The PDK used here is ASAP7 with modified .lib files: the timing, capacitance and power values were changed, while the .lef, .gds and wire RC files are unchanged. All results below are for the modified .lib, and differ from what the original PDK gives.

`src/rtl/mem_write_back.sv`:
```
// Write-back stage: retires reg/branch results, performs load/store
// accesses over a valid/ready memory port, and drives rd and PC redirect.
module mem_write_back #(
    parameter int XLEN   = 32,
    parameter int REG_AW = 5
) (
    input  logic              iClk,
    input  logic              iRst,
    input  logic              iOpValid,
    output logic              oOpReady,
    input  logic [1:0]        iOpKind,
    input  logic [REG_AW-1:0] iRd,
    input  logic [XLEN-1:0]   iResult,
    input  logic [XLEN-1:0]   iStoreData,
    input  logic [2:0]        iFunct3,
    input  logic              iBranchTaken,
    input  logic [XLEN-1:0]   iBranchTarget,
    input  logic [XLEN-1:0]   iLinkPc,
    output logic              oMemValid,
    input  logic              iMemReady,
    output logic              oMemWe,
    output logic [XLEN-1:0]   oMemAddr,
    output logic [XLEN-1:0]   oMemWData,
    output logic [3:0]        oMemBe,
    input  logic              iMemRValid,
    input  logic [XLEN-1:0]   iMemRData,
    output logic              oRdWe,
    output logic [REG_AW-1:0] oRdAddr,
    output logic [XLEN-1:0]   oRdData,
    output logic              oPcLoad,
    output logic [XLEN-1:0]   oPcTarget,
    output logic              oMisaligned
);

    typedef enum logic [1:0] {
        IDLE,
        MEM_REQ,
        MEM_WAIT
    } state_t;

    localparam logic [1:0] KIND_REG    = 2'd0;
    localparam logic [1:0] KIND_STORE  = 2'd2;
    localparam logic [1:0] KIND_BRANCH = 2'd3;

    state_t              state;
    logic [2:0]          ldFunct3;
    logic [1:0]          ldOff;
    logic [REG_AW-1:0]   ldRd;
    logic                misaligned;
    logic [3:0]          reqBe;
    logic [XLEN-1:0]     reqWData;
    logic [XLEN-1:0]     shifted;
    logic [XLEN-1:0]     loadVal;

    assign oOpReady = (state == IDLE);

    // Unknown size encodings are rejected through the misaligned path
    always_comb begin
        misaligned = 1'b0;
        case (iFunct3)
            3'b000, 3'b100: misaligned = 1'b0;
            3'b001, 3'b101: misaligned = iResult[0];
            3'b010:         misaligned = |iResult[1:0];
            default:        misaligned = 1'b1;
        endcase
    end

    always_comb begin
        reqBe    = 4'b1111;
        reqWData = iStoreData;
        case (iFunct3[1:0])
            2'b00: begin
                reqBe    = 4'b0001 << iResult[1:0];
                reqWData = {(XLEN/8){iStoreData[7:0]}};
            end
            2'b01: begin
                reqBe    = iResult[1] ? 4'b1100 : 4'b0011;
                reqWData = {(XLEN/16){iStoreData[15:0]}};
            end
            default: begin
                reqBe    = 4'b1111;
                reqWData = iStoreData;
            end
        endcase
    end

    assign shifted = iMemRData >> {ldOff, 3'b000};

    always_comb begin
        loadVal = shifted;
        case (ldFunct3)
            3'b000:  loadVal = {{(XLEN-8){shifted[7]}}, shifted[7:0]};
            3'b001:  loadVal = {{(XLEN-16){shifted[15]}}, shifted[15:0]};
            3'b100:  loadVal = {{(XLEN-8){1'b0}}, shifted[7:0]};
            3'b101:  loadVal = {{(XLEN-16){1'b0}}, shifted[15:0]};
            default: loadVal = shifted;
        endcase
    end

    always_ff @(posedge iClk) begin
        if (!iRst) begin
            state       <= IDLE;
            oMemValid   <= 1'b0;
            oMemWe      <= 1'b0;
            oMemAddr    <= '0;
            oMemWData   <= '0;
            oMemBe      <= '0;
            oRdWe       <= 1'b0;
            oRdAddr     <= '0;
            oRdData     <= '0;
            oPcLoad     <= 1'b0;
            oPcTarget   <= '0;
            oMisaligned <= 1'b0;
            ldFunct3    <= '0;
            ldOff       <= '0;
            ldRd        <= '0;
        end else begin
            oRdWe       <= 1'b0;
            oPcLoad     <= 1'b0;
            oMisaligned <= 1'b0;
            case (state)
                IDLE: begin
                    if (iOpValid) begin
                        case (iOpKind)
                            KIND_REG: begin
                                oRdWe   <= |iRd;
                                oRdAddr <= iRd;
                                oRdData <= iResult;
                            end
                            KIND_BRANCH: begin
                                oPcLoad   <= iBranchTaken;
                                oPcTarget <= iBranchTarget;
                                oRdWe     <= |iRd;
                                oRdAddr   <= iRd;
                                oRdData   <= iLinkPc;
                            end
                            default: begin
                                if (misaligned) begin
                                    oMisaligned <= 1'b1;
                                end else begin
                                    state     <= MEM_REQ;
                                    oMemValid <= 1'b1;
                                    oMemWe    <= (iOpKind == KIND_STORE);
                                    oMemAddr  <= {iResult[XLEN-1:2], 2'b00};
                                    oMemBe    <= reqBe;
                                    oMemWData <= reqWData;
                                    ldFunct3  <= iFunct3;
                                    ldOff     <= iResult[1:0];
                                    ldRd      <= iRd;
                                end
                            end
                        endcase
                    end
                end
                MEM_REQ: begin
                    if (iMemReady) begin
                        oMemValid <= 1'b0;
                        state     <= oMemWe ? IDLE : MEM_WAIT;
                    end
                end
                MEM_WAIT: begin
                    if (iMemRValid) begin
                        oRdWe   <= |ldRd;
                        oRdAddr <= ldRd;
                        oRdData <= loadVal;
                        state   <= IDLE;
                    end
                end
                default: state <= IDLE;
            endcase
        end
    end

endmodule

```
`config.mk`:
```
export PLATFORM = asap7
export DESIGN_NAME = mem_write_back
export DESIGN_NICKNAME = d
export VERILOG_FILES = /design/src/rtl/mem_write_back.sv
export SDC_FILE = /design/constraint.sdc
export NUM_CORES = 1
export LEC_CHECK = 0
export BC_NLDM_LIB_FILES = /design/modified/asap7sc7p5t_AO_RVT_FF_nldm_211120.lib /design/modified/asap7sc7p5t_INVBUF_RVT_FF_nldm_220122.lib /design/modified/asap7sc7p5t_OA_RVT_FF_nldm_211120.lib /design/modified/asap7sc7p5t_SIMPLE_RVT_FF_nldm_211120.lib /design/modified/asap7sc7p5t_SEQ_RVT_FF_nldm_220123.lib
export BUFFER_PORTS_ARGS = -buffer_cell BUFx2_ASAP7_75t_R
export CAP_MARGIN = 20
export CORE_MARGIN = 2
export CORE_UTILIZATION = 25
export CORNER = BC
export CTS_BUF_LIST = BUFx8_ASAP7_75t_R
export CTS_CLUSTER_DIAMETER = 25
export CTS_CLUSTER_SIZE = 16
export DETAILED_ROUTE_END_ITERATION = 8
export GPL_ROUTABILITY_DRIVEN = 1
export PLACE_DENSITY = 0.47
export RECOVER_POWER = 25
export SLEW_MARGIN = 5
export SYNTH_ARGS = -nofsm -noshare
export SYNTH_HDL_FRONTEND = slang
export SYNTH_SLANG_ARGS = --single-unit
```
`constraint.sdc`:
```
# times in ps, capacitances in fF
create_clock -name iClk -period 241 [get_ports iClk]
set_clock_uncertainty 5 [all_clocks]
set_input_delay 12.05 -clock iClk [delete_from_list [all_inputs] [get_ports iClk]]
set_output_delay 12.05 -clock iClk [all_outputs]
set_load 2 [all_outputs]
```
`asap7_excerpts/config.mk`:
```
# Excerpt of asap7/config.mk
# The design's config.mk overrides what is set with ?=.
export DONT_USE_CELLS          = *x1p*_ASAP7* *xp*_ASAP7*
export DONT_USE_CELLS          += SDF* ICG*
export IO_PLACER_H             ?= M4
export IO_PLACER_V             ?= M5
export PLACE_DENSITY ?= 0.60
export MIN_ROUTING_LAYER       ?= M2
export MIN_CLK_ROUTING_LAYER   ?= M4
export MAX_ROUTING_LAYER       ?= M7
```
`asap7_excerpts/tech.lef`:
```
# Excerpt of asap7/lef/asap7_tech_1x_201209.lef
LAYER M1
  TYPE ROUTING ;
  DIRECTION VERTICAL ;
  PITCH 0.036 ;
  WIDTH 0.018 ;
END M1
LAYER M2
  TYPE ROUTING ;
  DIRECTION HORIZONTAL ;
  WIDTH 0.018 ;
  PITCH 0.045 0.036 ;
END M2
LAYER M3
  TYPE ROUTING ;
  DIRECTION VERTICAL ;
  PITCH 0.036 ;
  WIDTH 0.018 ;
END M3
LAYER M4
  TYPE ROUTING ;
  DIRECTION HORIZONTAL ;
  PITCH 0.048 ;
  WIDTH 0.024 ;
END M4
LAYER M5
  TYPE ROUTING ;
  DIRECTION VERTICAL ;
  PITCH 0.048 ;
  WIDTH 0.024 ;
END M5
LAYER M6
  TYPE ROUTING ;
  DIRECTION HORIZONTAL ;
  PITCH 0.064 ;
  WIDTH 0.032 ;
END M6
LAYER M7
  TYPE ROUTING ;
  DIRECTION VERTICAL ;
  PITCH 0.064 ;
  WIDTH 0.032 ;
  TYPE ROUTING ;
  DIRECTION VERTICAL ;
END M7
# Excerpt of asap7/lef/asap7sc7p5t_28_R_1x_220121a.lef
SITE asap7sc7p5t
  CLASS CORE ;
  SIZE 0.054 BY 0.270 ;
END asap7sc7p5t
```
`asap7_excerpts/setRC.tcl`:
```
# Excerpt of asap7/setRC.tcl
# kohm/um and fF/um, for estimates until the routed wires are extracted.
set_layer_rc -layer M2 -resistance 4.62311E-02 -capacitance 1.84542E-01
set_layer_rc -layer M3 -resistance 3.63251E-02 -capacitance 1.53955E-01
set_layer_rc -layer M4 -resistance 2.03083E-02 -capacitance 1.89434E-01
set_layer_rc -layer M5 -resistance 1.93005E-02 -capacitance 1.71593E-01
set_layer_rc -layer M6 -resistance 1.18619E-02 -capacitance 1.76146E-01
set_layer_rc -layer M7 -resistance 1.25311E-02 -capacitance 1.47030E-01
set_wire_rc -signal -resistance 3.23151E-02 -capacitance 1.73323E-01
set_wire_rc -clock -resistance 5.13971E-02 -capacitance 1.44549E-01
```
`asap7_excerpts/modified/cells.lib`:
```
/* modified .lib: these are not the original PDK's values */
/* An excerpt, not the whole library; the values are the modified ones that the flow read. It holds,
   for a selection of cell families, the type with the most total area after synthesis of the first
   run. Some cells of the worst setup path after layout of the first run are included. Delay tables
   are given for some arcs of that path, cut to the rows and columns near its slews and loads. Of an
   arc's conditions, only those that set its delay on the path are kept. The other tables are
   samples, cut to their first index points. All files have the units and conditions of the first.
   Everything else is left out. */
/* /design/modified/asap7sc7p5t_AO_RVT_FF_nldm_211120.lib (modified) */
library (asap7sc7p5t_AO_RVT_FF_nldm_211120) {
  delay_model : table_lookup;
  capacitive_load_unit (1,ff);
  leakage_power_unit : "1pW";
  time_unit : "1ps";
  voltage_unit : "1V";
  nom_voltage : 0.77;
  lu_table_template (delay_template_7x7_x1) {
    variable_1 : input_net_transition;
    variable_2 : total_output_net_capacitance;
  }
  power_lut_template (power_template_7x7_x1) {
    variable_1 : input_transition_time;
    variable_2 : total_output_net_capacitance;
  }
  cell (AO21x1_ASAP7_75t_R) {
    area : 0.08748;
    leakage_power () {
      value : 160.75;
    }
    pin (Y) {
      direction : output;
      function : "(A1 * A2) + (B)";
      timing () {
        related_pin : "B";
        timing_sense : positive_unate;
        timing_type : combinational;
        when : "(!A1 * A2)";
        cell_fall (delay_template_7x7_x1) {
          index_1 ("20, 40, 80");
          index_2 ("0.72, 1.44, 2.88");
          values ( \
            "25.6469, 28.7579, 34.1216", \
            "30.1944, 33.4243, 38.8982", \
            "36.9857, 40.3703, 46.0263" \
          );
        }
      }
      internal_power () {
        related_pin : "B";
        when : "(!A1 * !A2)";
        rise_power (power_template_7x7_x1) {
          index_1 ("5, 10");
          index_2 ("0.72, 1.44");
          values ( \
            "0.132037, 0.138248", \
            "0.125697, 0.130808" \
          );
        }
      }
    }
    pin (A1) {
      direction : input;
      capacitance : 0.675809;
    }
    pin (A2) {
      direction : input;
      capacitance : 0.691249;
    }
    pin (B) {
      direction : input;
      capacitance : 0.691565;
    }
  }
  cell (AO32x1_ASAP7_75t_R) {
    area : 0.11664;
    pin (Y) {
      direction : output;
      function : "(A1 * A2 * A3) + (B1 * B2)";
      timing () {
        related_pin : "B1";
        timing_sense : positive_unate;
        timing_type : combinational;
        when : "(A1 * A2 * !A3 * B2)";
        cell_fall (delay_template_7x7_x1) {
          index_1 ("10, 20");
          index_2 ("0.72, 1.44, 2.88");
          values ( \
            "30.6475, 34.1193, 39.8938", \
            "35.0086, 38.4764, 44.2624" \
          );
        }
      }
    }
    pin (A1) {
      direction : input;
      capacitance : 0.605967;
    }
    pin (A2) {
      direction : input;
      capacitance : 0.512013;
    }
    pin (A3) {
      direction : input;
      capacitance : 0.564018;
    }
    pin (B1) {
      direction : input;
      capacitance : 0.529641;
    }
    pin (B2) {
      direction : input;
      capacitance : 0.482967;
    }
  }
  cell (AOI211x1_ASAP7_75t_R) {
    area : 0.17496;
    pin (Y) {
      direction : output;
      function : "(!A1 * !B * !C) + (!A2 * !B * !C)";
      timing () {
        related_pin : "C";
        timing_sense : negative_unate;
        timing_type : combinational;
        when : "(!A1 * A2 * !B)";
        cell_rise (delay_template_7x7_x1) {
          index_1 ("5, 10");
          index_2 ("0.72, 1.44, 2.88");
          values ( \
            "12.1666, 16.172, 23.9895", \
            "14.0111, 18.0398, 25.8873" \
          );
        }
      }
    }
    pin (A1) {
      direction : input;
      capacitance : 0.998189;
    }
    pin (A2) {
      direction : input;
      capacitance : 1.08673;
    }
    pin (B) {
      direction : input;
      capacitance : 1.06283;
    }
    pin (C) {
      direction : input;
      capacitance : 1.15505;
    }
  }
}
/* /design/modified/asap7sc7p5t_INVBUF_RVT_FF_nldm_220122.lib (modified) */
library (asap7sc7p5t_INVBUF_RVT_FF_nldm_211120) {
  lu_table_template (delay_template_7x7_x1) {
    variable_1 : input_net_transition;
    variable_2 : total_output_net_capacitance;
  }
  cell (BUFx2_ASAP7_75t_R) {
    area : 0.0729;
    leakage_power () {
      value : 182.655;
    }
    pin (Y) {
      direction : output;
      function : "A";
    }
    pin (A) {
      direction : input;
      capacitance : 0.652057;
    }
  }
  cell (BUFx3_ASAP7_75t_R) {
    area : 0.08748;
    pin (Y) {
      direction : output;
      function : "A";
      timing () {
        related_pin : "A";
        timing_sense : positive_unate;
        timing_type : combinational;
        cell_fall (delay_template_7x7_x1) {
          index_1 ("20, 40, 80, 160");
          index_2 ("1.44, 2.88, 5.76, 11.52, 23.04");
          values ( \
            "21.4293, 23.4713, 26.9189, 33.0307, 44.5656", \
            "27.2503, 29.4557, 33.0563, 39.2883, 50.878", \
            "35.4556, 37.8441, 41.6497, 48.0278, 59.7066", \
            "46.6908, 49.3334, 53.5263, 60.2546, 72.0044" \
          );
        }
      }
    }
    pin (A) {
      direction : input;
      capacitance : 0.78367;
    }
  }
  cell (INVx1_ASAP7_75t_R) {
    area : 0.04374;
    leakage_power () {
      value : 69.4725;
    }
    pin (Y) {
      direction : output;
      function : "!A";
      timing () {
        related_pin : "A";
        timing_sense : negative_unate;
        timing_type : combinational;
        cell_rise (delay_template_7x7_x1) {
          index_1 ("5, 10, 20");
          index_2 ("0.72, 1.44, 2.88");
          values ( \
            "6.07471, 8.38454, 12.9075", \
            "7.80342, 10.3514, 14.8541", \
            "10.2499, 13.6344, 18.9677" \
          );
        }
      }
    }
    pin (A) {
      direction : input;
      capacitance : 0.758925;
    }
  }
}
/* /design/modified/asap7sc7p5t_OA_RVT_FF_nldm_211120.lib (modified) */
library (asap7sc7p5t_OA_RVT_FF_nldm_211120) {
  lu_table_template (delay_template_7x7_x1) {
    variable_1 : input_net_transition;
    variable_2 : total_output_net_capacitance;
  }
  power_lut_template (power_template_7x7_x1) {
    variable_1 : input_transition_time;
    variable_2 : total_output_net_capacitance;
  }
  cell (OA211x2_ASAP7_75t_R) {
    area : 0.11664;
    leakage_power () {
      value : 172.496;
    }
    pin (Y) {
      direction : output;
      function : "(A1 * B * C) + (A2 * B * C)";
      timing () {
        related_pin : "A1";
        timing_sense : positive_unate;
        timing_type : combinational;
        cell_rise (delay_template_7x7_x1) {
          index_1 ("5, 10, 20");
          index_2 ("1.44, 2.88, 5.76");
          values ( \
            "26.5218, 30.4736, 37.0004", \
            "28.4668, 32.2875, 38.8457", \
            "32.2116, 36.125, 42.6585" \
          );
        }
      }
      internal_power () {
        related_pin : "C";
        when : "(!A1 * A2 * B)";
        rise_power (power_template_7x7_x1) {
          index_1 ("5, 10");
          index_2 ("1.44, 2.88");
          values ( \
            "0.263639, 0.270531", \
            "0.261195, 0.267853" \
          );
        }
      }
    }
    pin (A1) {
      direction : input;
      capacitance : 0.541166;
    }
    pin (A2) {
      direction : input;
      capacitance : 0.570419;
    }
    pin (B) {
      direction : input;
      capacitance : 0.437017;
    }
    pin (C) {
      direction : input;
      capacitance : 0.447261;
    }
  }
}
/* /design/modified/asap7sc7p5t_SIMPLE_RVT_FF_nldm_211120.lib (modified) */
library (asap7sc7p5t_SIMPLE_RVT_FF_nldm_250407) {
  lu_table_template (delay_template_7x7) {
    variable_1 : input_net_transition;
    variable_2 : total_output_net_capacitance;
  }
  cell (AND2x2_ASAP7_75t_R) {
    area : 0.08748;
    cell_leakage_power : 158.104;
    leakage_power () {
      value : 158.104;
    }
    pin (Y) {
      direction : output;
      function : "(A * B)";
    }
    pin (A) {
      direction : input;
      capacitance : 0.582493;
    }
    pin (B) {
      direction : input;
      capacitance : 0.594321;
    }
  }
  cell (AND2x4_ASAP7_75t_R) {
    area : 0.1458;
    pin (Y) {
      direction : output;
      function : "(A * B)";
      timing () {
        related_pin : "B";
        timing_sense : positive_unate;
        timing_type : combinational;
        cell_fall (delay_template_7x7) {
          index_1 ("5, 10, 20");
          index_2 ("2.88, 5.76, 11.52");
          values ( \
            "19.8464, 23.1333, 28.7542", \
            "22.2875, 25.5689, 31.1991", \
            "26.9142, 30.1953, 35.8511" \
          );
        }
      }
    }
    pin (A) {
      direction : input;
      capacitance : 1.16214;
    }
    pin (B) {
      direction : input;
      capacitance : 1.11992;
    }
  }
  cell (NAND2x1_ASAP7_75t_R) {
    area : 0.08748;
    cell_leakage_power : 117.567;
    leakage_power () {
      value : 117.567;
    }
    pin (Y) {
      direction : output;
      function : "(!A) + (!B)";
      timing () {
        related_pin : "A";
        timing_sense : negative_unate;
        timing_type : combinational;
        cell_rise (delay_template_7x7) {
          index_1 ("5, 10");
          index_2 ("0.72, 1.44, 2.88");
          values ( \
            "8.22024, 10.3426, 14.4683", \
            "9.95762, 12.0927, 16.2464" \
          );
        }
      }
    }
    pin (A) {
      direction : input;
      capacitance : 1.45662;
    }
    pin (B) {
      direction : input;
      capacitance : 1.45874;
    }
  }
  cell (NOR2x1_ASAP7_75t_R) {
    area : 0.08748;
    cell_leakage_power : 68.3506;
    leakage_power () {
      value : 68.3506;
    }
    pin (Y) {
      direction : output;
      function : "(!A * !B)";
    }
    pin (A) {
      direction : input;
      capacitance : 1.14391;
    }
    pin (B) {
      direction : input;
      capacitance : 1.1594;
    }
  }
  cell (NOR3x1_ASAP7_75t_R) {
    area : 0.16038;
    pin (Y) {
      direction : output;
      function : "(!A * !B * !C)";
      timing () {
        related_pin : "C";
        timing_sense : negative_unate;
        timing_type : combinational;
        cell_fall (delay_template_7x7) {
          index_1 ("40, 80");
          index_2 ("2.88, 5.76, 11.52");
          values ( \
            "28.8321, 37.5303, 53.0881", \
            "37.9308, 49.1982, 67.5118" \
          );
        }
      }
    }
    pin (A) {
      direction : input;
      capacitance : 1.50699;
    }
    pin (B) {
      direction : input;
      capacitance : 1.46631;
    }
    pin (C) {
      direction : input;
      capacitance : 1.42506;
    }
  }
  cell (OR3x1_ASAP7_75t_R) {
    area : 0.08748;
    cell_leakage_power : 160.903;
    leakage_power () {
      value : 160.903;
    }
    pin (Y) {
      direction : output;
      function : "(A) + (B) + (C)";
      timing () {
        related_pin : "A";
        timing_sense : positive_unate;
        timing_type : combinational;
        cell_rise (delay_template_7x7) {
          index_1 ("5, 10");
          index_2 ("0.72, 1.44");
          values ( \
            "9.68596, 11.7041", \
            "11.0504, 13.0711" \
          );
        }
      }
    }
    pin (A) {
      direction : input;
      capacitance : 0.928247;
    }
    pin (B) {
      direction : input;
      capacitance : 0.870726;
    }
    pin (C) {
      direction : input;
      capacitance : 0.917701;
    }
  }
  cell (TIELOx1_ASAP7_75t_R) {
    area : 0.04374;
    cell_leakage_power : 2.15105;
    leakage_power () {
      value : 2.15105;
    }
    pin (L) {
      direction : output;
      function : "0";
    }
  }
  cell (XNOR2x2_ASAP7_75t_R) {
    area : 0.16038;
    cell_leakage_power : 180.607;
    leakage_power () {
      value : 180.607;
    }
    pin (Y) {
      direction : output;
      function : "(A * B) + (!A * !B)";
      timing () {
        related_pin : "A";
        timing_sense : non_unate;
        timing_type : combinational;
        cell_rise (delay_template_7x7) {
          index_1 ("5, 10, 20");
          index_2 ("1.44, 2.88, 5.76");
          values ( \
            "17.8324, 19.7823, 23.2832", \
            "18.826, 20.7806, 24.278", \
            "20.5651, 22.5172, 26.0236" \
          );
        }
      }
    }
    pin (A) {
      direction : input;
      capacitance : 1.41773;
    }
    pin (B) {
      direction : input;
      capacitance : 1.32879;
    }
  }
}
/* /design/modified/asap7sc7p5t_SEQ_RVT_FF_nldm_220123.lib (modified) */
library (asap7sc7p5t_SEQ_RVT_FF_nldm_220123) {
  lu_table_template (delay_template_7x7) {
    variable_1 : input_net_transition;
    variable_2 : total_output_net_capacitance;
  }
  power_lut_template (passive_power_template_7x1) {
    variable_1 : input_transition_time;
  }
  cell (DFFHQNx1_ASAP7_75t_R) {
    area : 0.2916;
    leakage_power () {
      value : 254.68;
    }
    pin (QN) {
      direction : output;
      function : "IQN";
      timing () {
        related_pin : "CLK";
        timing_sense : non_unate;
        timing_type : rising_edge;
        cell_fall (delay_template_7x7) {
          index_1 ("5, 10, 20");
          index_2 ("1.44, 2.88, 5.76");
          values ( \
            "43.3047, 50.2943, 61.0149", \
            "45.1537, 52.1449, 62.8643", \
            "48.4401, 55.4239, 66.1468" \
          );
        }
      }
    }
    pin (CLK) {
      direction : input;
      capacitance : 0.553331;
      internal_power () {
        when : "(!D * !QN)";
        fall_power (passive_power_template_7x1) {
          index_1 ("5, 10, 20");
          values ( \
            "0.773734, 0.767489, 0.76193" \
          );
        }
      }
    }
    pin (D) {
      direction : input;
      capacitance : 0.658631;
    }
    ff (IQN,IQNN) {
      clocked_on : "CLK";
      next_state : "!D";
    }
  }
}
```
# results with the modified .lib
* Word level (Yosys, flattened, before mapping)
Index checks and enable logic that the tools add are counted.
** Word-level totals
- Bits in registers :: 152
- Bits of input ports :: 176
- Word-level logic and storage cells :: 92
** Cells by class
- Eq/ne operators :: 19
- Shift-type cells :: 2
- Muxes and demuxes :: 30
- Bitwise logic cells :: 5
- Reduce and logical (&&, ||, !) cells :: 21
** Operator list (number)
- $pmux 32 s2 :: 3
- $pmux 32 s4 :: 1
- $mux 32 :: 2
- $shr 32x5->32 :: 1
- $reduce_and 4->1 :: 4
- $mux 5 :: 3
- $reduce_or 5->1 :: 3
- $eq 3x3->1 const B :: 4
- $mux 2 :: 6
- $ne 2x2->1 const B :: 6
- $pmux 5 s2 :: 1
- $reduce_and 5->1 :: 2
- $mux 1 :: 8
- $pmux 4 s2 :: 1
- $reduce_or 2->1 :: 4
- $eq 2x2->1 const B :: 3
- $eq 3x1->1 const B :: 2
- $logic_not 2->1 :: 3
- $logic_not 3->1 :: 2
- $pmux 2 s3 :: 1
- $not 1->1 :: 5
- $eq 2x1->1 const B :: 2
- $mux 4 :: 1
- $pmux 1 s2 :: 2
- other kinds (6) :: 7

* Longest topological paths before layout
Gate-level depths: netlist of the first run.
- Depth after elaboration :: 7
- Mapped depth :: 7

* Worst setup path before layout of the first run
No wires, ideal clock.
- Path kind :: flip-flop to flip-flop
- Start :: reg ldOff[0]
- End :: reg oRdData[22]
- Arrival :: 242.9 ps
- Slack :: -24.7 ps
- Stages on the path, launching flop included :: 8
- Path buffers :: 2
- Path through :: DFFHQNx1 BUFx6f INVx3 AO211x2 AND5x2 BUFx6f OR3x1 AO32x2
** On the way
- Cells in the longest elaborated chain, start to end :: 4
** RTL lines
- from (decl) :: RTL line 47 : logic [1:0] ldOff;
- from (signal assigned) :: RTL line 148 : ldOff <= iResult[1:0];
- $shr 32x5->32 :: RTL line 87 : assign shifted = iMemRData >> {ldOff, 3'b000};
- $pmux 32 s4 :: RTL line 91 : case (ldFunct3)
- $mux 32 :: RTL line 162 : if (iMemRValid) begin
- $pmux 32 s2 :: RTL line 121 : case (state)
- to (signal assigned) :: RTL line 128 : oRdData <= iResult;
- to (signal assigned) :: RTL line 135 : oRdData <= iLinkPc;
- to (signal assigned) :: RTL line 165 : oRdData <= loadVal;
- to (decl) :: RTL line 29 : output logic [XLEN-1:0] oRdData,
Every way passes these cells. The select of a mux whose other input is x is not followed.
A chain may end at the register's enable or synchronous reset.

* Final worst setup path of the first run
- Start :: reg ldOff[0]
- End :: reg oRdData[14]
The elaborated chain is that of the path after synthesis.

* Use of the excerpt's cells after synthesis of the first run
** Cells by type
- DFFHQNx1 :: number 152, area of all instances 44.323 um^2
- AO21x1 :: number 187, area of all instances 16.359 um^2
- OA211x2 :: number 123, area of all instances 14.347 um^2
- INVx1 :: number 161, area of all instances 7.042 um^2
- BUFx2 :: number 78, area of all instances 5.686 um^2
- AND2x2 :: number 45, area of all instances 3.937 um^2
- AO32x1 :: number 28, area of all instances 3.266 um^2
- NAND2x1 :: number 33, area of all instances 2.887 um^2
- OR3x1 :: number 20, area of all instances 1.750 um^2
- NOR2x1 :: number 13, area of all instances 1.137 um^2
- BUFx3 :: number 10, area of all instances 0.875 um^2
- AND2x4 :: number 3, area of all instances 0.437 um^2
- AOI211x1 :: number 2, area of all instances 0.350 um^2
- NOR3x1 :: number 1, area of all instances 0.160 um^2
- XNOR2x2 :: number 1, area of all instances 0.160 um^2
- TIELOx1 :: number 1, area of all instances 0.044 um^2
- types not in the excerpt (17) :: number 112, area of all instances 13.282 um^2
- total :: number 970, area of all instances 116.042 um^2

* Cell delays on the worst setup path of the routed design of the first run
With extracted wires. A load is pins plus wire; the timer also models wire resistance, so a delay can differ from the table's value at that load.
** Launch
- Path kind :: flip-flop to flip-flop
- Clock arrival at the launching flip-flop :: 66.2 ps
** Arcs
- DFFHQNx1 :: timing arc CLK -> QN, edges rise -> fall, wire delay to the input 0.0 ps, input slew 16.7 ps, load 3.30 fF, cell delay 55.8 ps, output arrival 122.0 ps
- BUFx3 :: timing arc A -> Y, edges fall -> fall, wire delay to the input 0.1 ps, input slew 32.9 ps, load 1.33 fF, cell delay 25.0 ps, output arrival 147.1 ps
- AND2x4 :: timing arc B -> Y, edges fall -> fall, wire delay to the input 0.1 ps, input slew 8.4 ps, load 2.19 fF, cell delay 20.7 ps, output arrival 167.9 ps
- AOI211x1 :: timing arc C -> Y, edges fall -> rise, wire delay to the input 0.1 ps, input slew 9.3 ps, load 2.32 fF, cell delay 22.5 ps, output arrival 190.6 ps
- NOR3x1 :: timing arc C -> Y, edges rise -> fall, wire delay to the input 0.1 ps, input slew 46.7 ps, load 4.55 fF, cell delay 35.4 ps, output arrival 226.1 ps
- BUFx3 :: timing arc A -> Y, edges fall -> fall, wire delay to the input 0.8 ps, input slew 43.3 ps, load 8.50 fF, cell delay 36.3 ps, output arrival 263.3 ps
- AO21x1 :: timing arc B -> Y, edges fall -> fall, wire delay to the input 0.7 ps, input slew 24.3 ps, load 0.67 fF, cell delay 26.4 ps, output arrival 290.4 ps
- AO32x1 :: timing arc B1 -> Y, edges fall -> fall, wire delay to the input 0.1 ps, input slew 10.1 ps, load 0.83 fF, cell delay 31.2 ps, output arrival 321.6 ps
** At the end point
- Arrival :: 321.7 ps
- Data required time :: 300.9 ps
- Slack :: -20.8 ps

# results with the modified .lib
==> qor.json, run 1 <==
{
  "timing_worst_setup_path_type": "flop to flop",
  "syn-mean-instance-area_um2": 0.120,
  "crit_path_max_fanout": 8,
  "endpoint_kind": "flop",
  "max-clock-path-buffers": 2,
  "dieArea_um2": 652,
  "critical_path.startpoint_type": "flop",
  "yosys_most_used_dff": "DFFHQNx1_ASAP7_75t_R",
  "power_density_nw_per_um2": 16400,
  "n_antenna_cell": 0,
  "fraction_of_final_layout_cells_with_drive_strength_greater_than_1_pct": 57.7,
  "grt_pass1_vias": 11085,
  "htreeDepth": 4,
  "ys_ff_latch": 152,
  "clock-sinks": 152,
  "grt_overflow": 0,
  "setup_viol": 120,
  "arrival_ps": 322,
  "placeableCoreArea_um2": 458,
  "cts_root_buf": "BUFx8_ASAP7_75t_R",
  "post_drt_via_cell_ratio": 6.89,
  "synth_async_sr_flop_share_pct": 0,
  "dp_slack_ps": -19.6,
  "detailroute.via_count": 12374,
  "detail_route.first_pass.iterations": 4,
  "finalNonFillerCells": 1795,
  "worst_ir_drop_vdd_v": 0.00754,
  "fin_worst_hold_slack_ps": 5.03,
  "area_delta_synth_final_pct": 52.9,
  "m2_length_mm": 1.85,
  "wire_per_inst_um": 2.77,
  "io_pins": 319,
  "wl_m3_mm": 2.19,
  "grt.total_usage_pct": 8.54,
  "worstSkewPairLatency_ps": 68,
  "die-width_um": 25.5,
  "largest_net_degree_at_the_start_of_global_routing": 52,
  "layout.nets": 1800,
  "timing.final.max_slew_violations": 0,
  "floorplan.die.height_um": 25.5,
  "routabilityCongestion": 0.575,
  "hold_path.class": "primary input to flop",
  "drc": 0,
  "worst_case_headroom_to_the_max_slew_limit_pct": 72.4,
  "worst_margin_pin_slew_ps": 88.4,
  "wirelength_mm": 4.98,
  "synth.yosys.seq_area_share_pct": 38.2,
  "grt_first_pass_wirelength_mm": 6.74,
  "hpwlAfterDp_mm": 3.45,
  "report.final.hold_viol_count": 0,
  "yosysWarnings": 1,
  "max_cap_viol_count": 0,
  "m4RoutedLength_um": 543,
  "finalSetupTns_ps": -1000,
  "cts.reportedPaths.clkPinSlew_ps": 17,
  "start_util_pct": 25.3,
  "worst_slack_ps": -20.8,
  "detailedRoute.firstIterationViolations": 319,
  "cts_made_buffers": 17,
  "tritoncts_clock_tree": "built",
  "fmaxAchievable_mhz": 3820,
  "fin_crit_sh_pct": 109,
  "syn-cell-area_um2": 116,
  "power.leakage_nw": 227,
  "numPortBuffers": 316,
  "run_status": "finished, violations left",
  "detail-route-antenna-nets": 0,
  "failed_checks": "setup timing",
  "std_cell_rows": 79,
  "critical_path_required_ps": 301,
  "layout_min_cycle_time_ps": 262,
  "rsz0062_at_grt": "yes",
  "synthCells": 970,
  "placed_cell_count": 1421,
  "synth.lib_cells_used.distinct": 33
}
## cell type report
cell class                 count  area [µm²]
fill                        2362         281
timing repair buffer         727        59.4
multi-input combinational    562        57.7
sequential                   152        44.3
inverter                     162        7.13
tap                          158        4.61
clock buffer                  18        3.15
clock inverter                14        1.02
tie                            2      0.0875
## cell usage in the layout (no fill, tap or decap), types with 5 or more instances in the layout
cell type             synthesis  final
AND2x2_ASAP7_75t_R           45     44
AND3x1_ASAP7_75t_R           40     39
AO21x1_ASAP7_75t_R          187    187
AO221x1_ASAP7_75t_R          32     32
AO22x1_ASAP7_75t_R            7      7
AO32x1_ASAP7_75t_R           28     28
BUFx12f_ASAP7_75t_R           0      8
BUFx2_ASAP7_75t_R            78    617
BUFx3_ASAP7_75t_R            10     43
BUFx6f_ASAP7_75t_R            5     56
BUFx8_ASAP7_75t_R             0     18
DFFHQNx1_ASAP7_75t_R        152    152
INVx1_ASAP7_75t_R           161    162
INVx3_ASAP7_75t_R             1      5
NAND2x1_ASAP7_75t_R          33     30
NOR2x1_ASAP7_75t_R           13     13
OA211x2_ASAP7_75t_R         123    123
OAI21x1_ASAP7_75t_R           9      9
OR3x1_ASAP7_75t_R            20     20
## per-layer routing
layer  GRT usage (%)  vias up  share of wire [%]
M7                 0        -                  0
M6                 0        0                  0
M5              4.33        2                8.0
M4              4.04      267                 11
M3              15.5      897                 44
M2              18.3     6501                 37
M1                 -     4707                  -
## worst max-delay path: stages (launching register included)
cell and delay (ps):
DFFHQNx1_ASAP7_75t_R 56, BUFx3_ASAP7_75t_R 25, AND2x4_ASAP7_75t_R 21, AOI211x1_ASAP7_75t_R 23, NOR3x1_ASAP7_75t_R 35, BUFx3_ASAP7_75t_R 36, AO21x1_ASAP7_75t_R 26, AO32x1_ASAP7_75t_R 31
## path summary, 6_finish.rpt
path,end,from,slack (ps),cells past startpoint
worst max-delay path,oRdData[14],ldOff[0],-21,7
worst min register to register,oMemValid,oMemValid,49,1
worst min-delay path,oRdData[12],iMemRData[28],5,4
worst max register to register,oRdData[14],ldOff[0],-21,7
## cells in the mapped netlist (10+ instances only)
library cell | number | area (µm²)
AO21x1_ASAP7_75t_R | 187 | 16.4
AND2x2_ASAP7_75t_R | 45 | 3.94
AO221x1_ASAP7_75t_R | 32 | 4.67
NAND2x1_ASAP7_75t_R | 33 | 2.89
DFFHQNx1_ASAP7_75t_R | 152 | 44.3
OA211x2_ASAP7_75t_R | 123 | 14.3
NOR2x1_ASAP7_75t_R | 13 | 1.14
OR3x1_ASAP7_75t_R | 20 | 1.75
AND3x1_ASAP7_75t_R | 40 | 3.50
BUFx3_ASAP7_75t_R | 10 | 0.875
BUFx2_ASAP7_75t_R | 78 | 5.69
INVx1_ASAP7_75t_R | 161 | 7.04
AO32x1_ASAP7_75t_R | 28 | 3.27
## power by group
group	leakage (nW)	total, mW	internal (mW)	switching, mW
registers	42.0	1.12	1.10	0.0265
logic	178	0.892	0.516	0.376
clock network	7.21	0.886	0.463	0.422
## logic make-up (layout without fill, tap and decap cells)
group	count (synthesis)	in the layout	share of synthesized area [%]
AO/OA/AOI/OAI	396	396	36.3
XOR/XNOR	1	1	0.138
buffers and inverters	256	921	12.5
flip-flops	152	152	38.2
other	1	2	0.0377
AND/OR/NAND/NOR	164	165	12.9
## sequential cells by signal, summed over array words and instances, names as in the netlist
register / cells
oPcLoad: 1
ldRd: 5
oMemWe: 1
ldFunct3: 3
oMemAddr: 30
oMisaligned: 1
oMemBe: 4
oMemWData: 32
ldOff: 2
oRdWe: 1
oMemValid: 1
state: 2
oPcTarget: 32
oRdData: 32
oRdAddr: 5
## per-stage QoR
| stage | cell area, µm² | util [%] | total power, mW |
|---|---|---|---|
| final | 177 | 38.7 | 2.90 |
| after global routing | 177 | 38.7 | 2.99 |
| after CTS | 171 | 37.3 | 2.86 |
| after detailed placement | 144 | 31.5 | 1.86 |
| after global placement | 144 | 31.5 | 1.86 |
| after floorplan | 116 | - | 1.61 |
## timing repair
item | CTS | global route
cloned | 2 | 21
gates resized for setup | 9 | 66
pin swaps | 17 | 44
hold endpoints to repair | 147 | 8
setup buffers | 4 | 14
endpoints found under the setup margin | 53 | 124
hold buffers | 293 | 8
(Power assumes the default switching activity.)
==> inputs of run 2 (changes only) <==
- ABC_AREA: default -> 1
- PLACE_DENSITY: 0.47 -> 0.46
# results with the modified .lib
==> run 2 against run 1 <==
  * The flow still finishes with violations (setup timing)
  * Sequential share of layout area shrank 2.9 points
  * Count of clock-buffer cells in the layout grew 4
  * Worst setup slack gained 6.7 ps
  * Critical path depth grew 3
  * Fmax grew 2.6%
  * Worst hold slack gained 2.4 ps
  * Largest cell class is now multi-input combinational cells
==> qor.json, run 2 <==
{
  "report.final.hold_viol_count": {"value": 0, "change": "unchanged"},
  "power_density": {"value": 15100, "unit": "nW/µm²", "change": "was 16400 nW/µm²"},
  "start_util": {"value": 25.5, "unit": "%", "change": "was 25.3%"},
  "max-clock-path-buffers": {"value": 2, "change": "unchanged"},
  "syn-mean-instance-area": {"value": 0.116, "unit": "µm²", "change": "was 0.120 µm²"},
  "detail-route-antenna-nets": {"value": 0, "change": "unchanged"},
  "drc": {"value": 0, "change": "unchanged"},
  "grt_pass1_vias": {"value": 11821, "change": "was 11085"},
  "io_pins": {"value": 319, "change": "unchanged"},
  "fin_crit_sh": {"value": 106, "unit": "%", "change": "was 109%"},
  "yosysWarnings": {"value": 1, "change": "unchanged"},
  "path_delay_family": {"value": "buffers and inverters", "change": "was compound AO/OA/AOI/OAI gates"},
  "synth.yosys.seq_area_share": {"value": 34.2, "unit": "%", "change": "was 38.2%"},
  "fraction_of_final_layout_cells_with_drive_strength_greater_than_1": {"value": 51.1, "unit": "%", "change": "was 57.7%"},
  "synthTopCellsByCount": {"value": "191 x NOR2x1_ASAP7_75t_R, 187 x INVx1_ASAP7_75t_R, 152 x DFFHQNx1_ASAP7_75t_R, 134 x OAI21x1_ASAP7_75t_R, 86 x AO21x1_ASAP7_75t_R", "change": "was 187 x AO21x1_ASAP7_75t_R, 161 x INVx1_ASAP7_75t_R, 152 x DFFHQNx1_ASAP7_75t_R, 123 x OA211x2_ASAP7_75t_R, 78 x BUFx2_ASAP7_75t_R"},
  "fmaxAchievable": {"value": 3920, "unit": "MHz", "change": "was 3820 MHz"},
  "yosys.cell_count.top_type": {"value": "NOR2x1_ASAP7_75t_R", "change": "was AO21x1_ASAP7_75t_R"},
  "cts_made_buffers": {"value": 17, "change": "unchanged"},
  "hold_start": {"value": "iMemRData[20]", "change": "was iMemRData[28]"},
  "grt.total_usage": {"value": 8.20, "unit": "%", "change": "was 8.54%"},
  "ys_top_cells_by_area": {"value": "DFFHQNx1_ASAP7_75t_R 34%, NOR2x1_ASAP7_75t_R 13%, OAI21x1_ASAP7_75t_R 12%", "change": "was DFFHQNx1_ASAP7_75t_R 38%, AO21x1_ASAP7_75t_R 14%, OA211x2_ASAP7_75t_R 12%"},
  "tritoncts_clock_tree": {"value": "built", "change": "unchanged"},
  "wirelength": {"value": 4.97, "unit": "mm", "change": "was 4.98 mm"},
  "worst_case_headroom_to_the_max_slew_limit": {"value": 61.3, "unit": "%", "change": "was 72.4%"},
  "htreeDepth": {"value": 4, "change": "unchanged"},
  "cpPeakStageDelay": {"value": 52, "unit": "ps", "change": "was 56 ps"},
  "worst_margin_pin_slew": {"value": 124, "unit": "ps", "change": "was 88.4 ps"},
  "most-common-layout-cells": {"value": "623 x BUFx2_ASAP7_75t_R, 184 x INVx1_ASAP7_75t_R, 152 x DFFHQNx1_ASAP7_75t_R, 134 x OAI21x1_ASAP7_75t_R, 131 x NOR2x1_ASAP7_75t_R", "change": "was 617 x BUFx2_ASAP7_75t_R, 187 x AO21x1_ASAP7_75t_R, 162 x INVx1_ASAP7_75t_R, 152 x DFFHQNx1_ASAP7_75t_R, 123 x OA211x2_ASAP7_75t_R"},
  "worstReg2RegStart": {"value": "state[0]", "change": "was ldOff[0]"},
  "arrival": {"value": 305, "unit": "ps", "change": "was 322 ps"},
  "placeableCoreArea": {"value": 508, "unit": "µm²", "change": "was 458 µm²"},
  "worst_slack": {"value": -14.1, "unit": "ps", "change": "was -20.8 ps"},
  "detail_route.first_pass.iterations": {"value": 5, "change": "was 4"},
  "post_drt_via_cell_ratio": {"value": 6.23, "change": "was 6.89"},
  "std_cell_rows": {"value": 83, "change": "was 79"},
  "wire_per_inst": {"value": 2.50, "unit": "µm", "change": "was 2.77 µm"},
  "setup_viol": {"value": 101, "change": "was 120"},
  "cts.reportedPaths.clkPinSlew": {"value": 17, "unit": "ps", "change": "about the same"},
  "synthCells": {"value": 1121, "change": "was 970"},
  "finalSetupTns": {"value": -708, "unit": "ps", "change": "was -1000 ps"},
  "dp_slack": {"value": -17.8, "unit": "ps", "change": "was -19.6 ps"},
  "n_antenna_cell": {"value": 0, "change": "unchanged"},
  "worstSkewPairLatency": {"value": 67, "unit": "ps", "change": "was 68 ps"},
  "timing.critical_path.cells": {"value": "INVx2, NOR2x2, NAND2x2, BUFx6f, INVx4, NAND2x2, BUFx6f, BUFx12f, NOR2x2, NOR2x1", "change": "was BUFx3, AND2x4, AOI211x1, NOR3x1, BUFx3, AO21x1, AO32x1"},
  "layout_min_cycle_time": {"value": 255, "unit": "ps", "change": "was 262 ps"},
  "endpoint_kind": {"value": "flop", "change": "unchanged"},
  "timing_worst_setup_path_type": {"value": "flop to flop", "change": "unchanged"},
  "routabilityCongestion": {"value": 0.560, "change": "was 0.575"},
  "failed_checks": {"value": "setup timing", "change": "unchanged"},
  "post-synth-top-area-fraction": {"value": 34.2, "unit": "%", "change": "was 38.2%"},
  "ys_ff_latch": {"value": 152, "change": "unchanged"},
  "crit_slowest_cell": {"value": "DFFHQNx1_ASAP7_75t_R", "change": "unchanged"},
  "cts_root_buf": {"value": "BUFx8_ASAP7_75t_R", "change": "unchanged"},
  "run_status": {"value": "finished, violations left", "change": "unchanged"},
  "reg2reg_to": {"value": "oMemAddr[25]", "change": "was oRdData[14]"},
  "worst_ir_drop_vdd": {"value": 0.00450, "unit": "V", "change": "was 0.00754 V"},
  "biggestRegsByFlops": {"value": "oMemWData: 32 flops, oPcTarget: 32 flops, oRdData: 32 flops", "change": "unchanged"},
  "crit_path_max_fanout": {"value": 6, "change": "was 8"},
  "worstHoldPathCells": {"value": 5, "change": "was 4"},
  "grt_overflow": {"value": 0, "change": "unchanged"},
  "ff2ff_setup_slack": {"value": -14, "unit": "ps", "change": "was -21 ps"},
  "fin_worst_hold_slack": {"value": 7.44, "unit": "ps", "change": "was 5.03 ps"},
  "detailroute.via_count": {"value": 12368, "change": "was 12374"},
  "largest_net_degree_at_the_start_of_global_routing": {"value": 41, "change": "was 52"},
  "worstHoldEndpoint": {"value": "oRdData[12]", "change": "unchanged"},
  "syn-cell-area": {"value": 130, "unit": "µm²", "change": "was 116 µm²"},
  "rsz0062_at_grt": {"value": "yes", "change": "unchanged"},
  "die-width": {"value": 26.8, "unit": "µm", "change": "was 25.5 µm"},
  "max_cap_viol_count": {"value": 0, "change": "unchanged"},
  "detailedRoute.firstIterationViolations": {"value": 145, "change": "was 319"},
  "hpwlAfterDp": {"value": 3.66, "unit": "mm", "change": "was 3.45 mm"},
  "grt_first_pass_wirelength": {"value": 7.08, "unit": "mm", "change": "was 6.74 mm"},
  "critical_path.startpoint_type": {"value": "flop", "change": "unchanged"},
  "layout.cells.most_common": {"value": "BUFx2_ASAP7_75t_R", "change": "unchanged"},
  "power.leakage": {"value": 247, "unit": "nW", "change": "was 227 nW"},
  "numPortBuffers": {"value": 316, "change": "unchanged"},
  "hold_path.class": {"value": "primary input to flop", "change": "unchanged"},
  "synth.lib_cells_used.distinct": {"value": 30, "change": "was 33"},
  "timing.final.max_slew_violations": {"value": 0, "change": "unchanged"},
  "layout.nets": {"value": 1983, "change": "was 1800"},
  "area_delta_synth_final": {"value": 54.6, "unit": "%", "change": "was 52.9%"},
  "floorplan.die.height": {"value": 26.8, "unit": "µm", "change": "was 25.5 µm"},
  "reg2regPathDepth": {"value": 10, "change": "was 7"},
  "clock-sinks": {"value": 152, "change": "unchanged"},
  "yosys_most_used_dff": {"value": "DFFHQNx1_ASAP7_75t_R", "change": "unchanged"},
  "dieArea": {"value": 716, "unit": "µm²", "change": "was 652 µm²"},
  "synth_async_sr_flop_share": {"value": 0, "unit": "%", "change": "unchanged"},
  "critical_path_required": {"value": 291, "unit": "ps", "change": "was 301 ps"},
  "critPathBufInv": {"value": 5, "change": "was 2"},
  "synthDominantAreaCellType": {"value": "DFFHQNx1_ASAP7_75t_R", "change": "unchanged"}
}
-- run 2: changes by cell type in the layout (fill, tap and decap cells not counted), moves of 28 or more --
cell,previous run,this run
NOR2x2_ASAP7_75t_R,0,61
AOI21x1_ASAP7_75t_R,3,53
NOR2x1_ASAP7_75t_R,13,131
AO32x1_ASAP7_75t_R,28,0
AO21x1_ASAP7_75t_R,187,86
OAI21x1_ASAP7_75t_R,9,134
OR4x1_ASAP7_75t_R,1,33
NAND2x1_ASAP7_75t_R,30,59
AO221x1_ASAP7_75t_R,32,1
OA211x2_ASAP7_75t_R,123,32
-- run 2: metrics by stage --
| step | utilization (%) | std cells | power (mW) | instance area [µm²] |
|---|---|---|---|---|
| floorplan | - | 1122 | 1.64 | 131 |
| global placement | 31.9 | 1608 | 1.91 | 162 |
| detailed placement | 31.9 | 1608 | 1.91 | 162 |
| CTS | 38.3 | 1967 | 3.01 | 195 |
| global route | 39.4 | 1984 | 3.13 | 200 |
| finish | 39.4 | 1984 | 3.03 | 200 |
-- run 2: worst max path at each step --
stage | from | end | slack (ps) | depth (start not counted)
after floorplan | state[0] | oRdData[0] | -38 | 10
after detailed placement | state[1] | oMemAddr[25] | -18 | 9
final | state[0] | oMemAddr[25] | -14 | 10
after global placement | state[1] | oMemAddr[25] | -17 | 9
after CTS | state[1] | oRdAddr[0] | -12 | 9
after global routing | state[0] | oMemWData[23] | -23 | 10
-- run 2: cells by family after synthesis --
logic type | after synthesis | share of synthesized area, %
other cells | 1 | 0.0338
buf+inv | 273 | 11.4
flops | 152 | 34.2
compound gates | 349 | 30.2
simple gates | 345 | 24.0
xor+xnor | 1 | 0.124
-- run 2: worst register-to-register path: cells and delay by family, from the launching register on --
kind          cells  stage delay, ps
simple gates      5              84
buf+inv           5             102
flops             1              52
-- run 2: layout make-up --
cell class	count	area, µm²
Timing Repair Buffer	747	63.4
Clock inverter	8	0.569
Inverter	192	8.62
Fill cell	2625	308
Clock buffer	22	3.85
Tie cell	2	0.0875
Multi-Input combinational cell	695	74.7
Tap cell	166	4.84
Sequential cell	152	44.3
-- run 2: where the power goes --
part / switching [mW] / internal [mW]
sequential: 0.0264 / 1.10
combinational: 0.469 / 0.502
clock: 0.399 / 0.537
-- run 2: routing by layer --
layer  up-vias  GRT usage (%)  routed length (µm)
M4         199           3.65                 501
M5           0           3.32                 288
M3         688           15.5                2240
M6           0              0                   0
M1        4976              -                   -
M7           -              0                   0
M2        6505           17.7                1930
-- run 2: what timing repair did --
| action | in CTS | in global routing |
|---|---|---|
| hold endpoints to repair | 146 | 0 |
| gates resized for setup | 52 | 76 |
| pin swaps | 28 | 23 |
| cloned | 10 | 11 |
| hold buffers | 308 | 0 |
| setup endpoints to repair | 113 | 148 |
| setup buffers | 11 | 9 |
==> inputs of run 3 (changes only) <==
- REMOVE_ABC_BUFFERS: default -> 1
# results with the modified .lib
==> run 3 against run 2 <==
  * The flow still finishes with violations (setup timing)
  * Die area is the same
  * First-iteration DRC count down 2.1%
  * Count of clock-buffer cells in the layout fell by 2
  * Critical path type unchanged
  * Largest power group unchanged
  * Highest routed layer is now M7
==> qor.json, run 3 (synthesis gave the netlist of run 2 again) <==
{
  "run_status": {"value": "finished, violations left", "change": "unchanged"},
  "failed_checks": {"value": "setup timing", "change": "unchanged"},
  "worst_case_headroom_to_the_max_slew_limit": {"value": 60.6, "unit": "%", "change": "was 61.3%"},
  "arrival": {"value": 302, "unit": "ps", "change": "was 305 ps"},
  "fraction_of_final_layout_cells_with_drive_strength_greater_than_1": {"value": 48.6, "unit": "%", "change": "was 51.1%"},
  "layout_min_cycle_time": {"value": 254, "unit": "ps", "change": "was 255 ps"},
  "critical_path_s_most_frequent_cell": "NOR2x2_ASAP7_75t_R",
  "layout.nets": {"value": 2000, "change": "was 1983"},
  "crit_path_max_fanout": {"value": 7, "change": "was 6"},
  "timing_worst_setup_path_type": {"value": "flop to flop", "change": "unchanged"},
  "power_density": {"value": 15300, "unit": "nW/µm²", "change": "was 15100 nW/µm²"},
  "finalNonFillerCells": {"value": 2003, "change": "was 1984"},
  "cts_root_buf": {"value": "BUFx8_ASAP7_75t_R", "change": "unchanged"},
  "worst_margin_pin_slew": {"value": 126, "unit": "ps", "change": "was 124 ps"},
  "largest_net_degree_at_the_start_of_global_routing": {"value": 34, "change": "was 41"},
  "detail_route.first_pass.iterations": {"value": 4, "change": "was 5"},
  "floorplan.die.height": {"value": 26.8, "unit": "µm", "change": "unchanged"},
  "n_antenna_cell": {"value": 0, "change": "unchanged"},
  "placeableCoreArea": {"value": 508, "unit": "µm²", "change": "unchanged"},
  "final_core_util": {"value": 38.5, "unit": "%", "change": "was 39.4%"},
  "numPortBuffers": {"value": 316, "change": "unchanged"},
  "fmaxAchievable": {"value": 3930, "unit": "MHz", "change": "was 3920 MHz"},
  "endpoint_kind": {"value": "flop", "change": "unchanged"},
  "start_util": {"value": 25.5, "unit": "%", "change": "unchanged"},
  "timing.critical_path.cells": {"value": "INVx2, NOR2x2, INVx3, NOR2x2, OAI21x1, BUFx6f, BUFx4, NAND2x1, AOI21x1", "change": "was INVx2, NOR2x2, NAND2x2, BUFx6f, INVx4, NAND2x2, BUFx6f, BUFx12f, NOR2x2, NOR2x1"},
  "biggestRegsByFlops": {"value": "oMemWData: 32 flops, oPcTarget: 32 flops, oRdData: 32 flops", "change": "unchanged"},
  "placed_cell_count": {"value": 1616, "change": "was 1608"},
  "grt_first_pass_wirelength": {"value": 6.89, "unit": "mm", "change": "was 7.08 mm"},
  "hpwlAfterDp": {"value": 3.54, "unit": "mm", "change": "was 3.66 mm"},
  "worst_ir_drop_vdd": {"value": 0.00513, "unit": "V", "change": "was 0.00450 V"},
  "rsz0062_at_grt": {"value": "yes", "change": "unchanged"},
  "hold_path.class": {"value": "primary input to flop", "change": "unchanged"},
  "critical_path_required": {"value": 288, "unit": "ps", "change": "was 291 ps"},
  "clock-sinks": {"value": 152, "change": "unchanged"},
  "wirelength": {"value": 4.69, "unit": "mm", "change": "was 4.97 mm"},
  "grt_overflow": {"value": 0, "change": "unchanged"},
  "area_delta_synth_final": {"value": 51.1, "unit": "%", "change": "was 54.6%"},
  "setup_viol": {"value": 67, "change": "was 101"},
  "finalSetupTns": {"value": -405, "unit": "ps", "change": "was -708 ps"},
  "grt.total_usage": {"value": 7.91, "unit": "%", "change": "was 8.20%"},
  "fin_crit_sh": {"value": 106, "unit": "%", "change": "about the same"},
  "cts_made_buffers": {"value": 17, "change": "unchanged"},
  "path_delay_family": {"value": "buffers and inverters", "change": "unchanged"},
  "drc": {"value": 0, "change": "unchanged"},
  "detail-route-antenna-nets": {"value": 0, "change": "unchanged"},
  "fin_worst_hold_slack": {"value": 6.59, "unit": "ps", "change": "was 7.44 ps"},
  "post_drt_via_cell_ratio": {"value": 6.12, "change": "was 6.23"},
  "routabilityCongestion": {"value": 0.570, "change": "was 0.560"},
  "dieArea": {"value": 716, "unit": "µm²", "change": "unchanged"},
  "most-common-layout-cells": {"value": "650 x BUFx2_ASAP7_75t_R, 186 x INVx1_ASAP7_75t_R, 182 x NOR2x1_ASAP7_75t_R, 152 x DFFHQNx1_ASAP7_75t_R, 134 x OAI21x1_ASAP7_75t_R", "change": "was 623 x BUFx2_ASAP7_75t_R, 184 x INVx1_ASAP7_75t_R, 152 x DFFHQNx1_ASAP7_75t_R, 134 x OAI21x1_ASAP7_75t_R, 131 x NOR2x1_ASAP7_75t_R"},
  "detailedRoute.firstIterationViolations": {"value": 142, "change": "was 145"},
  "detailroute.via_count": {"value": 12251, "change": "was 12368"},
  "htreeDepth": {"value": 4, "change": "unchanged"},
  "wire_per_inst": {"value": 2.34, "unit": "µm", "change": "was 2.50 µm"},
  "tritoncts_clock_tree": {"value": "built", "change": "unchanged"},
  "worst_slack": {"value": -13.3, "unit": "ps", "change": "was -14.1 ps"},
  "critical_path.startpoint_type": {"value": "flop", "change": "unchanged"},
  "std_cell_rows": {"value": 83, "change": "unchanged"},
  "cpPeakStageDelay": {"value": 52, "unit": "ps", "change": "about the same"},
  "grt_pass1_vias": {"value": 11981, "change": "was 11821"},
  "max-clock-path-buffers": {"value": 2, "change": "unchanged"},
  "timing.final.max_slew_violations": {"value": 0, "change": "unchanged"},
  "critPathBufInv": {"value": 4, "change": "was 5"},
  "worstSkewPairLatency": {"value": 69, "unit": "ps", "change": "was 67 ps"},
  "crit_slowest_cell": {"value": "DFFHQNx1_ASAP7_75t_R", "change": "unchanged"},
  "io_pins": {"value": 319, "change": "unchanged"},
  "max_cap_viol_count": {"value": 0, "change": "unchanged"},
  "die-width": {"value": 26.8, "unit": "µm", "change": "unchanged"},
  "cts.reportedPaths.clkPinSlew": {"value": 18, "unit": "ps", "change": "was 17 ps"},
  "design_power_total": {"value": 2.99, "unit": "mW", "change": "was 3.03 mW"},
  "power.leakage": {"value": 232, "unit": "nW", "change": "was 247 nW"},
  "report.final.hold_viol_count": {"value": 0, "change": "unchanged"},
  "layout.cells.most_common": {"value": "BUFx2_ASAP7_75t_R", "change": "unchanged"}
}
-- run 3: changes by cell type in the layout (fill, tap and decap cells not counted), moves of 3 or more --
cell and delta:
INVx4_ASAP7_75t_R -3, BUFx16f_ASAP7_75t_R -3, BUFx2_ASAP7_75t_R +27, NOR2x1_ASAP7_75t_R +51, NAND2x1_ASAP7_75t_R +3, NAND2x2_ASAP7_75t_R -3
BUFx3_ASAP7_75t_R +5, BUFx12f_ASAP7_75t_R -6, NOR2x2_ASAP7_75t_R -51
-- run 3: worst paths after layout --
path | start | endpoint | slack [ps] | cells past startpoint
worst max-delay path | state[0] | oRdData[11] | -13 | 9
worst min-delay path | iMemRData[4] | oRdData[4] | 7 | 6
worst max register to register | state[0] | oRdData[11] | -13 | 9
worst min register to register | oMemValid | oMemValid | 43 | 1
-- run 3: power breakdown --
part           switching [mW]  leakage (nW)  internal [mW]
Sequential             0.0260          42.0           1.10
Combinational           0.447           183          0.493
Clock                   0.422          7.70          0.505
-- run 3: stage by stage --
step	worst slack, ps	instance area (µm²)
after floorplan	-420	123
after global placement	-10.8	162
after detailed placement	-12.5	162
after CTS	-13.5	194
after global routing	-22.7	196
final	-13.3	196
-- run 3: repair_timing --
item,4_1_cts,5_1_grt
setup endpoints to repair,112,129
hold buffers,334,0
setup buffers,12,1
pin swaps,34,15
resized for setup,38,18
endpoints found under the hold margin,151,0
gates cloned,4,4
-- run 3: layer usage --
metal / global-route usage [%] / up-vias / wire, µm
M7: 0.0788 / - / 5
M6: 0 / 2 / 0
M5: 3.21 / 2 / 294
M4: 3.47 / 217 / 399
M3: 15.7 / 613 / 2180
M2: 16.3 / 6404 / 1810
M1: - / 5013 / -
-- run 3: final cells by class --
type | instances | area (µm²)
Fill cell | 2609 | 312
Multi-Input combinational cell | 695 | 71.5
Timing Repair Buffer | 764 | 61.9
Sequential cell | 152 | 44.3
Inverter | 192 | 8.51
Tap cell | 166 | 4.84
Clock buffer | 20 | 3.50
Clock inverter | 12 | 1.11
Tie cell | 2 | 0.0875
-- run 3: worst min-delay path, delay by kind of cell --
kind	cells	cell delay [ps]
simple gates	4	52
compound gates	1	16
buf+inv	1	14
